[config.mk]
export PLATFORM = ihp-sg13g2
export DESIGN_NAME = key_loader
export DESIGN_NICKNAME = d
export VERILOG_FILES = /design/src/rtl/key_loader_pkg.sv /design/src/rtl/key_loader.sv
export SDC_FILE = /design/constraint.sdc
export NUM_CORES = 1
export LEC_CHECK = 0
export ABC_AREA = 1
export BUFFER_PORTS_ARGS = -buffer_cell sg13g2_buf_2
export CORE_MARGIN = 25
export CORE_UTILIZATION = 36
export DETAILED_ROUTE_END_ITERATION = 16
export PLACE_DENSITY = 0.65
export SLEW_MARGIN = 20
export SYNTH_ARGS = -nofsm -noshare
export SYNTH_HDL_FRONTEND = slang
export SYNTH_SLANG_ARGS = --single-unit
export TNS_END_PERCENT = 20
[constraint.sdc]
create_clock -name clock -period 1.6 [get_ports clock]
set_clock_uncertainty 0.1 [all_clocks]
set_input_delay 0.08 -clock clock [delete_from_list [all_inputs] [get_ports clock]]
set_output_delay 0.08 -clock clock [all_outputs]
set_load 0.01 [all_outputs]
[src/rtl/key_loader_pkg.sv]
// Shared constants and state encoding for the key loader.
// Imported by key_loader and any parent that sizes its register file.
package key_loader_pkg;

   localparam int DEPTH  = 8;
   localparam int ADDR_W = 3;

   localparam logic [7:0] KEY_HDR = 8'hA5;

   typedef enum logic [1:0] {
      IDLE,
      LEN,
      DATA,
      LOADED
   } state_t;

endpackage

[src/rtl/key_loader.sv]
// Parses a header/length/data byte stream into an external register file
// and replays the resident key bytes to the encryptor, wrapping at len.
module key_loader #(
   parameter int DEPTH  = key_loader_pkg::DEPTH,
   parameter int ADDR_W = key_loader_pkg::ADDR_W
) (
   input  logic              clock,
   input  logic              reset,
   input  logic              cmd_valid,
   input  logic [7:0]        cmd_data,
   output logic              cmd_ready,
   output logic              we,
   output logic [ADDR_W-1:0] wa,
   output logic [7:0]        wd,
   output logic [ADDR_W-1:0] a1,
   input  logic [7:0]        rd1,
   output logic [7:0]        key_byte,
   output logic              key_valid,
   input  logic              key_ack,
   output logic              loaded,
   output logic              err
);

   import key_loader_pkg::*;

   localparam logic [ADDR_W:0]   LEN_ONE = (ADDR_W+1)'(1);
   localparam logic [ADDR_W-1:0] IDX_ONE = (ADDR_W)'(1);
   localparam logic [7:0]        MAX_LEN = 8'(DEPTH);

   state_t            state;
   logic [ADDR_W:0]   len;
   logic [ADDR_W:0]   len_m1;
   logic [ADDR_W-1:0] cnt;
   logic [ADDR_W-1:0] idx;

   logic acc;
   logic is_hdr;
   logic len_ok;
   logic in_data;
   logic cnt_last;
   logic idx_last;

   assign acc      = cmd_valid & cmd_ready;
   assign is_hdr   = (cmd_data == KEY_HDR);
   assign len_ok   = (cmd_data != 8'd0) && (cmd_data <= MAX_LEN);
   assign in_data  = (state == DATA);
   assign len_m1   = len - LEN_ONE;
   assign cnt_last = ({1'b0, cnt} == len_m1);
   assign idx_last = ({1'b0, idx} == len_m1);

   // Write lands on the acceptance edge, so the write port is combinational.
   assign we       = acc & in_data;
   assign wa       = in_data ? cnt : '0;
   assign wd       = in_data ? cmd_data : 8'd0;
   assign a1       = key_valid ? idx : '0;
   assign key_byte = rd1;

   always_ff @(posedge clock) begin
      if (reset) begin
         state     <= IDLE;
         len       <= '0;
         cnt       <= '0;
         idx       <= '0;
         cmd_ready <= 1'b0;
         loaded    <= 1'b0;
         key_valid <= 1'b0;
         err       <= 1'b0;
      end else begin
         cmd_ready <= 1'b1;
         err       <= 1'b0;
         unique case (state)
            IDLE: begin
               if (acc && is_hdr) state <= LEN;
            end
            LEN: begin
               if (acc) begin
                  if (len_ok) begin
                     len   <= cmd_data[ADDR_W:0];
                     cnt   <= '0;
                     state <= DATA;
                  end else begin
                     err   <= 1'b1;
                     state <= IDLE;
                  end
               end
            end
            DATA: begin
               if (acc) begin
                  cnt <= cnt + IDX_ONE;
                  if (cnt_last) begin
                     state     <= LOADED;
                     idx       <= '0;
                     loaded    <= 1'b1;
                     key_valid <= 1'b1;
                  end
               end
            end
            LOADED: begin
               if (key_ack) idx <= idx_last ? '0 : idx + IDX_ONE;
               // A new header overrides a same-cycle ack.
               if (acc && is_hdr) begin
                  state     <= LEN;
                  idx       <= '0;
                  loaded    <= 1'b0;
                  key_valid <= 1'b0;
               end
            end
            default: state <= IDLE;
         endcase
      end
   end

endmodule

# Yosys cells after proc, flatten, opt, wreduce, memory -nomap -nowiden
# Cells that the tools add are included.
# Widths: inputs -> output; s select.
[classes]
n_eq_ne = 13
n_lt_le_gt_ge = 1
reduce_logical = 13
bitwise_logic = 4
n_mux = 25
add_sub_neg = 3
[ops]
columns = ["cell", "n"]
rows = [
  ["$mux 3", 10],
  ["$reduce_and 4->1", 4],
  ["$pmux 3 s2", 2],
  ["$mux 2", 5],
  ["$eq 3x4->1", 2],
  ["$eq 8x8->1 const B", 1],
  ["$le 8x4->1 const B", 1],
  ["$mux 8", 1],
  ["$ne 2x2->1 const B", 4],
  ["$reduce_bool 8->1", 1],
  ["$add 3x1->3 const B", 2],
  ["$pmux 2 s3", 1],
  ["$mux 1", 5],
  ["$eq 2x2->1 const B", 2],
  ["$ne 2x1->1 const B", 2],
  ["$reduce_bool 2->1", 2],
  ["$sub 4x1->4 const B", 1],
  ["$ne 3x3->1 const B", 1],
  ["$reduce_and 3->1", 1],
  ["$reduce_or 3->1", 1],
  ["$and 1x1->1", 2],
  ["$eq 2x1->1 const B", 1],
  ["$logic_and 1x1->1", 2],
  ["$logic_not 2->1", 1],
  ["3 further kinds", 4],
]
[totals]
elab_cells = 66
regBits = 15
output_inout_bits = 27
input_bits = 20

# Longest topological paths before layout
# Gate-level depths: netlist of run 1.
[logic_depth]
word_depth = 6
depth_mapped = 11
depth_no_buf = 11

# Worst setup path before layout of run 1
# No wires, ideal clock.
[synth_path]
path_type = "reg-to-reg"
start = "reg len[0]"
end = "reg idx[1]"
stages_incl_launch_ff = 9
setup_time_ns = 0.120
t_arrival_ns = 0.949
setup_slack_ns = 0.431
path_buffers = 0
synth_period_minus_slack_ns = 1.169
t_required_ns = 1.380
cell_sequence = "dfrbpq_1 -> xnor2_1 -> xnor2_1 -> nand3_1 -> nand2_2 -> nand3_1 -> nand2_1 -> nand2_1 -> nor2_1"
[synth_between]
elab_chain_cells = 6
word_cells_on_any_way = 9
classes_between = "1 x add/sub; 3 x eq/ne; 4 x mux; 1 x reduce/logical"
[synth_rtl]
columns = ["item", "line_no", "text"]
rows = [
  ["from (decl)", "key_loader.sv:31", "logic [ADDR_W:0] len;"],
  ["from (signal assigned)", "key_loader.sv:78", "len <= cmd_data[ADDR_W:0];"],
  ["$sub 4x1->4 *", "key_loader.sv:47", "assign len_m1 = len - LEN_ONE;"],
  ["$eq 3x4->1", "key_loader.sv:49", "assign idx_last = ({1'b0, idx} == len_m1);"],
  ["$mux 3 (2 in a row)", "key_loader.sv:99", "if (key_ack) idx <= idx_last ? '0 : idx + IDX_ONE;"],
  ["$mux 3", "key_loader.sv:101", "if (acc && is_hdr) begin"],
  ["$pmux 3 s2", "key_loader.sv:71", "unique case (state)"],
  ["to (signal assigned)", "key_loader.sv:99", ""],
  ["to (decl)", "key_loader.sv:34", "logic [ADDR_W-1:0] idx;"],
]
# Mark *: on every way between the ends. The rest lies on a longest branch, timed or not. The select of a mux whose other input is x is not followed.
# A chain may end at the register's enable or synchronous reset.

# Worst setup path after layout of run 1
[layout_path]
start = "in cmd_data[3]"
end = "reg idx[2]"
[layout_between]
elab_chain_cells = 4
word_cells_on_any_way = 6
classes_between = "2 x eq/ne; 2 x mux; 2 x reduce/logical"
[layout_rtl]
columns = ["item", "line_no", "text"]
rows = [
  ["from (decl)", "key_loader.sv:10", "input logic [7:0] cmd_data,"],
  ["$eq 8x8->1 *", "key_loader.sv:44", "assign is_hdr = (cmd_data == KEY_HDR);"],
  ["$logic_and 1x1->1 *", "key_loader.sv:101", ""],
  ["$ne 3x3->1 (no line) or $mux 3 (tied branches)", "-", ""],
  ["$reduce_and 4->1 (no line) or $pmux 3 s2 (tied branches)", "-", ""],
]
# Mark *: on every way between the ends. The rest lies on a longest branch, timed or not.

==> results.ini, run 1 <==
[detailed_routing]
wl_metal4_um = 41
drtAntennaViolNets = 0
wl_metal2_um = 2360
drc = 0
routed_via_density = 4.91
vias = 1037
postRouteWirelength_um = 4020
wire_per_inst_um = 19.0
metal3_length_um = 1610
drt-initial-drc-count = 45
dr.pass1.iters = 6

[power_and_ir_drop]
peakVddDrop_mv = 3.26
powerDensity_nw_per_um2 = 309
leakagePower_nw = 182
switching_share = 0.147
combPwrFrac = 0.051
p_int_uw = 643
p_switching_uw = 110
p_clk_frac = 0.274
seqPwrFrac = 0.675

[clock_tree]
clock-root-buffer = buf_4
cts.reportedPaths.clkPinSlew_ns = 0.03
cts_max_path_buffers = 2
cts_tree = built
clkSinkCount = 15
htreeDepth = 2
numCtsBuffers = 5
post_cts_resized = 0
insertion_delay_ns = 0.19

[floorplanning]
core_area_sq_um = 5270
io-pin-count = 47
start_util = 0.376
rows = 19
tap_cells = 0
die_y_um = 124
die_x_um = 124
dieArea_sq_um = 15400

[hold_path]
hold_path_class = in2reg

[yosys]
yosysWarnings = 1
synth_seq_cells = 15
synth.cell_area_sq_um = 1980
synth.distinct_cells = 23
syn_avg_cell_area_sq_um = 12.0
yosysSeqAreaShare = 0.371
postSynthCellCount = 165

[sta]
tns_ns = 0
hold_ws_ns = 0.0352
layout_setup_ws_ns = 0.253
slew_violations = 0
tightest_slew_ns = 0.182
hold_viol = 0
drv_fanout = 0
period_minus_slack_ns = 1.35
slew_headroom = 0.927
fmax_mhz = 742
period_share = 0.842
setup_viol = 0
grt_setup_unrepaired = no

[final_layout]
final_common_cell = buf_2
nets = 232
drive_above_1_share = 0.213
areaGrowthSynthToFinish_pct = 22.8
postLayoutCellArea_sq_um = 2430
mostFrequentLayoutCells = buf_2, inv_1, nand2_1, nor2_1
antenna_cells = 0

[placed_design]
numPortBuffers = 30
pre_cts_slack_ns = 0.280
placed_cell_area_sq_um = 2290
place_hpwl_um = 3280
globalplace.congestion = 0.491

[global_routing]
grt_pass1_vias = 1064
antenna_found_initial = 0
grt_pass1_wl_um = 6210
overflow = 0
grt_max_degree = 9
grt_usage = 0.0366

[setup_path]
endpoint_kind = flip-flop
critPathKind = in2reg
path_max_fanout = 5
arrival_ns = 1.31
worstSetupStartpointType = input port
worst_ep_required_time_ns = 1.57

[status]
status = complete, no violations

[flow_run]
drv_cap = 0

final cells by class:
class,instances,area [sq um]
clock inverter,1,5.44
inverter,26,142
timing repair buffer,37,359
multi-input combinational,112,1010
tie,15,109
sequential,15,735
clock buffer,5,72.6
fill,351,2840
critical path, cell delays in order:
cell,delay (ns)
dlygate4sd3_1,0.36
buf_2,0.09
nor3_1,0.12
nand2_1,0.09
nor2_2,0.08
nor2_1,0.08
nand2b_1,0.06
nand3_1,0.18
nand2_1,0.07
nand2_1,0.05
nor2_1,0.05
state kept, by name, indices dropped and copies added, names as in the netlist:
register	cells
cmd_ready	1
cnt	3
err	1
idx	3
len	4
loaded	1
state	2
per-stage QoR:
stage	std cells	total power [mW]	util
global placement	201	0.546	0.434
floorplan	179	0.536	-
finish	211	0.753	0.462
detailed placement	201	0.546	0.434
CTS	211	0.758	0.462
global route	211	0.779	0.462
routing by layer:
metal   GRT usage  part of all wire  vias up
Metal5          0           0.00075        -
Metal4   0.000894             0.010        2
Metal3     0.0556              0.40       14
Metal2     0.0945              0.59      426
Metal1          -                 -      595
logic make-up (layout without fill, tap and decap cells):
kind of cell | count (synthesis) | count (layout) | share of synthesized area
other | 1 | 15 | 0.00366
AOI/OAI and AO/OA | 20 | 20 | 0.0924
buffers and inverters | 37 | 69 | 0.115
xor gates and xnor gates | 8 | 8 | 0.0586
and+or+nand+nor | 84 | 84 | 0.360
DFF | 15 | 15 | 0.371
Yosys cell counts:
| cell type | count | area share |
|---|---|---|
| a21oi_1 | 11 | 0.050 |
| a22oi_1 | 1 | 0.0055 |
| and2_1 | 1 | 0.0046 |
| buf_1 | 10 | 0.037 |
| buf_4 | 1 | 0.0073 |
| dfrbpq_1 | 15 | 0.37 |
| inv_1 | 26 | 0.071 |
| nand2_1 | 24 | 0.088 |
| nand2_2 | 5 | 0.027 |
| nand2b_1 | 3 | 0.014 |
| nand3_1 | 11 | 0.050 |
| nand4_1 | 2 | 0.011 |
| nor2_1 | 19 | 0.070 |
| nor2_2 | 4 | 0.022 |
| nor2b_1 | 8 | 0.037 |
| nor2b_2 | 1 | 0.0064 |
| nor3_1 | 4 | 0.018 |
| nor4_1 | 1 | 0.0055 |
| o21ai_1 | 8 | 0.037 |
| or3_1 | 1 | 0.0064 |
| tiehi | 1 | 0.0037 |
| xnor2_1 | 6 | 0.044 |
| xor2_1 | 2 | 0.015 |
final timing paths:
path	end	from	cells after the start	slack [ns]
min	len[1]$_SDFFE_PP0P_	cmd_data[1]	3	0.04
max reg2reg	idx[2]$_SDFFE_PP0P_	len[0]$_SDFFE_PP0P_	8	0.26
max	idx[2]$_SDFFE_PP0P_	cmd_data[3]	11	0.25
min reg2reg	state[0]$_SDFFE_PP0P_	state[0]$_SDFFE_PP0P_	2	0.23
power by group through the flow:
stage,combinational [mW],clock (mW),sequential (mW)
finish,0.0387,0.206,0.508
global route,0.0432,0.228,0.508
CTS,0.0382,0.211,0.508
detailed placement,0.0321,0,0.514
global placement,0.0321,0,0.514
floorplan,0.0224,0,0.514
repair_timing:
item,4_1_cts,5_1_grt
setup buffers,0,0
hold endpoints to repair,7,0
hold buffers,4,0
Power figures use the tool's default switching activity.
==> run 2: changes to the inputs <==
PLACE_DENSITY = 0.67   (was 0.65)
clock period = 1.2 ns   (was 1.6 ns; I/O delays follow)
==> results.ini, run 2 (synthesis gave the netlist of run 1 again) <==
[floorplanning]
die_x_um = 124  ; unchanged
tap_cells = 0  ; unchanged
io-pin-count = 47  ; unchanged
die_y_um = 124  ; unchanged
dieArea_sq_um = 15400  ; unchanged
start_util = 0.376  ; unchanged
core_area_sq_um = 5270  ; unchanged
rows = 19  ; unchanged

[setup_path]
critPathKind = reg2reg
arrival_ns = 1.21  ; -0.10 ns
worst_ep_required_time_ns = 1.17  ; -0.40 ns
worstSetupStartpointType = flip-flop
path_max_fanout = 6  ; +1
endpoint_kind = flip-flop

[final_layout]
fill_cells = 336  ; -4.3%
antenna_cells = 0  ; unchanged
post-route-util = 0.510  ; +0.0482
largest_reg_flops = 4  ; unchanged
drive_above_1_share = 0.254  ; +0.0410
mostFrequentLayoutCells = buf_2, inv_1, buf_1, nand2_1, nor2_1
reg_top3 = len: 4 flops, cnt: 3 flops, idx: 3 flops
postLayoutCellArea_sq_um = 2690  ; +10%
regMostFlops = len
nets = 257  ; +11%
areaGrowthSynthToFinish_pct = 35.6
final_common_cell = buf_2

[sta]
slew_headroom = 0.939  ; +0.0114
period_share = 1.03
tns_ns = -0.121  ; -0.121 ns
grt_setup_unrepaired = yes
layout_setup_ws_ns = -0.0413  ; -0.294 ns
drv_fanout = 0  ; unchanged
period_minus_slack_ns = 1.24
hold_viol = 0  ; unchanged
setup_viol = 4  ; +4
slew_violations = 0  ; unchanged
tightest_slew_ns = 0.154  ; -0.0285 ns
fmax_mhz = 806

[placed_design]
place_hpwl_um = 3460  ; +5.6%
numPortBuffers = 30  ; unchanged
globalplace.congestion = 0.501  ; +2.2%
placed_cell_area_sq_um = 2440  ; +6.3%

[status]
status = finished with violations
violations = setup timing

[detailed_routing]
wire_per_inst_um = 18.3  ; -4.0%
drtAntennaViolNets = 0  ; unchanged
drc = 0  ; unchanged
dr.pass1.iters = 4  ; -2
drt-initial-drc-count = 29  ; -36%
vias = 1103  ; +6.4%
routed_via_density = 4.67  ; -4.9%
postRouteWirelength_um = 4310  ; +7.4%

[power_and_ir_drop]
powerDensity_nw_per_um2 = 378  ; +22%
leakagePower_nw = 170  ; -6.5%
peakVddDrop_mv = 4.89  ; +50%
p_total_mw = 1.02  ; +35%

[clock_tree]
insertion_delay_ns = 0.19  ; about the same
clkSinkCount = 15  ; unchanged
htreeDepth = 2  ; unchanged
cts.reportedPaths.clkPinSlew_ns = 0.04  ; about the same
cts_tree = built
numCtsBuffers = 5  ; unchanged
clock-root-buffer = buf_4
cts_max_path_buffers = 2  ; unchanged

[global_routing]
overflow = 0  ; unchanged
antenna_found_initial = 0  ; unchanged
grt_max_degree = 9  ; unchanged
grt_pass1_vias = 1187  ; +12%
grt_usage = 0.0403  ; +0.00377
grt_pass1_wl_um = 6900  ; +11%

[flow_run]
drv_cap = 0  ; unchanged

[hold_path]
hold_path_class = in2out

## run 2: changes by cell type in the layout (fill, tap and decap cells not counted)
cell	previous run	this run
buf_4	5	7
nand2_1	24	19
dfrbpq_1	15	12
nor2_1	19	18
dlygate4sd3_1	4	5
nand2_2	5	10
dfrbpq_2	0	3
buf_1	3	21
nor2_2	4	5
buf_2	30	33
buf_8	0	1
## run 2: worst max-delay path, cell delays in order, from the launching register on
cell	delay, ns
dfrbpq_2	0.21
nor2_2	0.09
nand2_2	0.08
nand2_2	0.04
nand2_2	0.05
nor2b_2	0.06
nand3_1	0.13
nand2_2	0.05
nand3_1	0.07
buf_4	0.10
nand2_2	0.03
nand2_2	0.04
nor2_2	0.05
## run 2: layer usage
layer | GRT usage | routed length [um] | vias to the layer above
Metal5 | 0 | 0 | -
Metal3 | 0.0613 | 1630 | 17
Metal2 | 0.105 | 2600 | 439
Metal4 | 0 | 78 | 0
Metal1 | - | - | 647
## run 2: repair_timing
item | 4_1_cts | 5_1_grt
setup buffers | 3 | 1
setup endpoints to repair | 6 | 17
gates resized for setup | 3 | 13
hold buffers | 5 | 0
pin swaps | 2 | 4
endpoints found under the hold margin | 8 | 0
## run 2: final cells by class
cell class / count / area [sq um] / share of cell area
Clock buffer: 5 / 72.6 / 0.0270
Timing Repair Buffer: 62 / 586 / 0.218
Multi-Input combinational cell: 112 / 1030 / 0.385
Inverter: 26 / 142 / 0.0526
Tie cell: 15 / 109 / 0.0405
Clock inverter: 1 / 5.44 / 0.00202
Sequential cell: 15 / 740 / 0.275
## run 2: worst paths after layout
kind | start | end | slack (ns) | cells past startpoint
setup / recovery | len[0]$_SDFFE_PP0P_ | idx[1]$_SDFFE_PP0P_ | -0.04 | 12
hold / removal | rd1[5] | key_byte[5] | 0.02 | 0
setup reg to reg | len[0]$_SDFFE_PP0P_ | idx[1]$_SDFFE_PP0P_ | -0.04 | 12
hold reg to reg | len[2]$_SDFFE_PP0P_ | len[2]$_SDFFE_PP0P_ | 0.25 | 2
## run 2: where the power goes
| part | total [mW] | switching, mW | internal (mW) |
|---|---|---|---|
| Combinational | 0.0543 | 0.0264 | 0.0279 |
| Sequential | 0.678 | 0.000796 | 0.677 |
| Clock | 0.284 | 0.129 | 0.155 |
## run 2: stage by stage
step	hold slack [ns]	cells	setup slack [ns]
final	0.0200	236	-0.0413
after global routing	0.0201	236	-0.114
after CTS	0.0200	235	-0.00264
after detailed placement	0.0200	221	-0.0789
after global placement	0.0200	221	-0.0362
after floorplan	0.0127	179	0.0305
==> run 3: changes to the inputs <==
==> constraint.sdc (replaced) <==
create_clock -name clock -period 1.2 [get_ports clock]
set_clock_uncertainty 0.1 [all_clocks]
set_input_delay 0.24 -clock clock [delete_from_list [all_inputs] [get_ports clock]]
set_output_delay 0.24 -clock clock [all_outputs]
set_load 0.01 [all_outputs]
==> results.ini, run 3 (synthesis gave the netlist of run 1 again) <==
[power_and_ir_drop]
powerDensity_nw_per_um2 = 367  ; -2.9%
switching_share = 0.150  ; -0.00353
p_switching_uw = 151  ; -3.2%
p_int_uw = 856  ; -0.50%
p_total_mw = 1.01  ; -0.91%
seqPwrFrac = 0.673  ; +0.006
p_clk_frac = 0.277  ; -0.003
leakagePower_nw = 169  ; -0.80%
peakVddDrop_mv = 3.26  ; -33%
combPwrFrac = 0.050  ; -0.003

[final_layout]
drive_above_1_share = 0.296  ; +0.0416
nets = 261  ; +1.6%
fill_cells = 328  ; -2.4%
regMostFlops = len
postLayoutCellArea_sq_um = 2740  ; +2.0%
mostFrequentLayoutCells = buf_2, buf_1, inv_1, nand2_1, tiehi
reg_top3 = len: 4 flops, cnt: 3 flops, idx: 3 flops
final_common_cell = buf_2
antenna_cells = 0  ; unchanged
areaGrowthSynthToFinish_pct = 38.3
largest_reg_flops = 4  ; unchanged
post-route-util = 0.520  ; +0.0103

[flow_run]
drv_cap = 0  ; unchanged

[clock_tree]
htreeDepth = 2  ; unchanged
cts.reportedPaths.clkPinSlew_ns = 0.04  ; about the same
numCtsBuffers = 5  ; unchanged
cts_max_path_buffers = 2  ; unchanged
insertion_delay_ns = 0.19  ; about the same
cts_tree = built
clock-root-buffer = buf_4
clkSinkCount = 15  ; unchanged

[sta]
fmax_mhz = 825  ; +2.5%
tightest_slew_ns = 0.152  ; -0.00181 ns
slew_violations = 0  ; unchanged
hold_viol = 0  ; unchanged
grt_setup_unrepaired = yes
hold_ws_ns = 0.104  ; +0.0841 ns
slew_headroom = 0.939  ; about the same
setup_viol = 5  ; +1
period_minus_slack_ns = 1.21  ; -0.0298 ns
period_share = 1.01  ; -0.0248
drv_fanout = 0  ; unchanged
layout_setup_ws_ns = -0.0115  ; +0.0298 ns

[detailed_routing]
drtAntennaViolNets = 0  ; unchanged
dr.pass1.iters = 4  ; unchanged
drc = 0  ; unchanged
drt-initial-drc-count = 38  ; +31%
routed_via_density = 4.65  ; -0.42%
postRouteWirelength_um = 4310  ; unchanged
wire_per_inst_um = 18.0  ; -1.7%
vias = 1117  ; +1.3%

[setup_path]
path_max_fanout = 6  ; unchanged
critPathMaxStageDelay_ns = 0.21  ; about the same
worst_ep_required_time_ns = 1.16  ; about the same
crit_family = simple AND/OR/NAND/NOR gates
reg2reg_depth = 11  ; -1
arrival_ns = 1.18  ; -0.03 ns
r2r-start = len[0]$_SDFFE_PP0P_
cpMostUsedCell = nand2_1
critPathSlowestCell = dfrbpq_2
worstSetupStartpointType = flip-flop
r2r_end = state[1]$_SDFFE_PP0P_
critPathKind = reg2reg
r2r_slack_ns = -0.01  ; +0.03 ns
cp_num_buf_inv = 3  ; +2
path_cells = inv_1, nand2_1, nand2_1, nand3_1, nand2_1, nand3_1, nand2_2, buf_1, and2_1, buf_1, a21oi_1
endpoint_kind = flip-flop

[hold_path]
hold_depth = 2  ; +2
hold_end = state[0]$_SDFFE_PP0P_
hold_path_class = in2reg
min_from = reset

[global_routing]
grt_usage = 0.0405  ; +0.000195
grt_pass1_vias = 1167  ; -1.7%
grt_max_degree = 8  ; -1
grt_pass1_wl_um = 6910  ; +0.22%
overflow = 0  ; unchanged
antenna_found_initial = 0  ; unchanged

[floorplanning]
tap_cells = 0  ; unchanged
dieArea_sq_um = 15400  ; unchanged
rows = 19  ; unchanged
die_x_um = 124  ; unchanged
die_y_um = 124  ; unchanged
start_util = 0.376  ; unchanged
io-pin-count = 47  ; unchanged
core_area_sq_um = 5270  ; unchanged

[status]
violations = setup timing
status = finished with violations

[placed_design]
place_hpwl_um = 3510  ; +1.4%
numPortBuffers = 30  ; unchanged
globalplace.congestion = 0.496  ; -1.1%
placed_cell_area_sq_um = 2510  ; +3.1%

run 3: changes by cell type in the layout (fill, tap and decap cells not counted), sizes merged:
| cell | before | now |
|---|---|---|
| buf | 62 | 71 |
| dlygate4sd3 | 5 | 0 |
run 3: layer usage:
| layer | global-route usage | routed length (um) |
|---|---|---|
| Metal5 | 0 | 0 |
| Metal4 | 0 | 34 |
| Metal3 | 0.0638 | 1710 |
| Metal2 | 0.103 | 2570 |
run 3: layout make-up:
class / instances / area [sq um] / area share
inverter: 26 / 151 / 0.0549
clock inverter: 1 / 5.44 / 0.00198
multi-input combinational: 112 / 1060 / 0.388
timing repair buffer: 66 / 601 / 0.219
sequential: 15 / 742 / 0.271
tie: 15 / 109 / 0.0397
clock buffer: 5 / 72.6 / 0.0265
run 3: worst max path at each step:
stage | startpoint | end | cells after the start
floorplan | len[0]$_SDFFE_PP0P_ | idx[1]$_SDFFE_PP0P_ | 8
global placement | cmd_valid | idx[2]$_SDFFE_PP0P_ | 11
detailed placement | cmd_valid | idx[1]$_SDFFE_PP0P_ | 11
CTS | len[0]$_SDFFE_PP0P_ | idx[1]$_SDFFE_PP0P_ | 12
global route | len[0]$_SDFFE_PP0P_ | idx[1]$_SDFFE_PP0P_ | 12
finish | len[0]$_SDFFE_PP0P_ | state[1]$_SDFFE_PP0P_ | 11
run 3: what timing repair did:
item                       4_1_cts  5_1_grt
resized for setup               10       16
pin swaps                        4        5
setup buffers                    4        1
hold buffers                     0        0
setup endpoints to repair       17       18
gates cloned                     0        0
run 3: stage by stage:
| stage | TNS, ns | setup slack, ns | cells |
|---|---|---|---|
| floorplan | 0 | 0.0305 | 179 |
| global placement | -0.337 | -0.0702 | 230 |
| detailed placement | -0.352 | -0.0856 | 230 |
| CTS | -0.0193 | -0.00742 | 239 |
| global route | -0.751 | -0.117 | 240 |
| finish | -0.0356 | -0.0115 | 240 |
run 3: power by group through the flow:
| stage | combinational (mW) | clock, mW | sequential [mW] |
|---|---|---|---|
| 6_report | 0.0501 | 0.279 | 0.678 |
| 5_1_grt | 0.0567 | 0.313 | 0.678 |
| 4_1_cts | 0.0476 | 0.290 | 0.678 |
| 3_5_place_dp | 0.0468 | 0 | 0.685 |
| 3_3_place_gp | 0.0469 | 0 | 0.685 |
| 2_1_floorplan | 0.0298 | 0 | 0.685 |
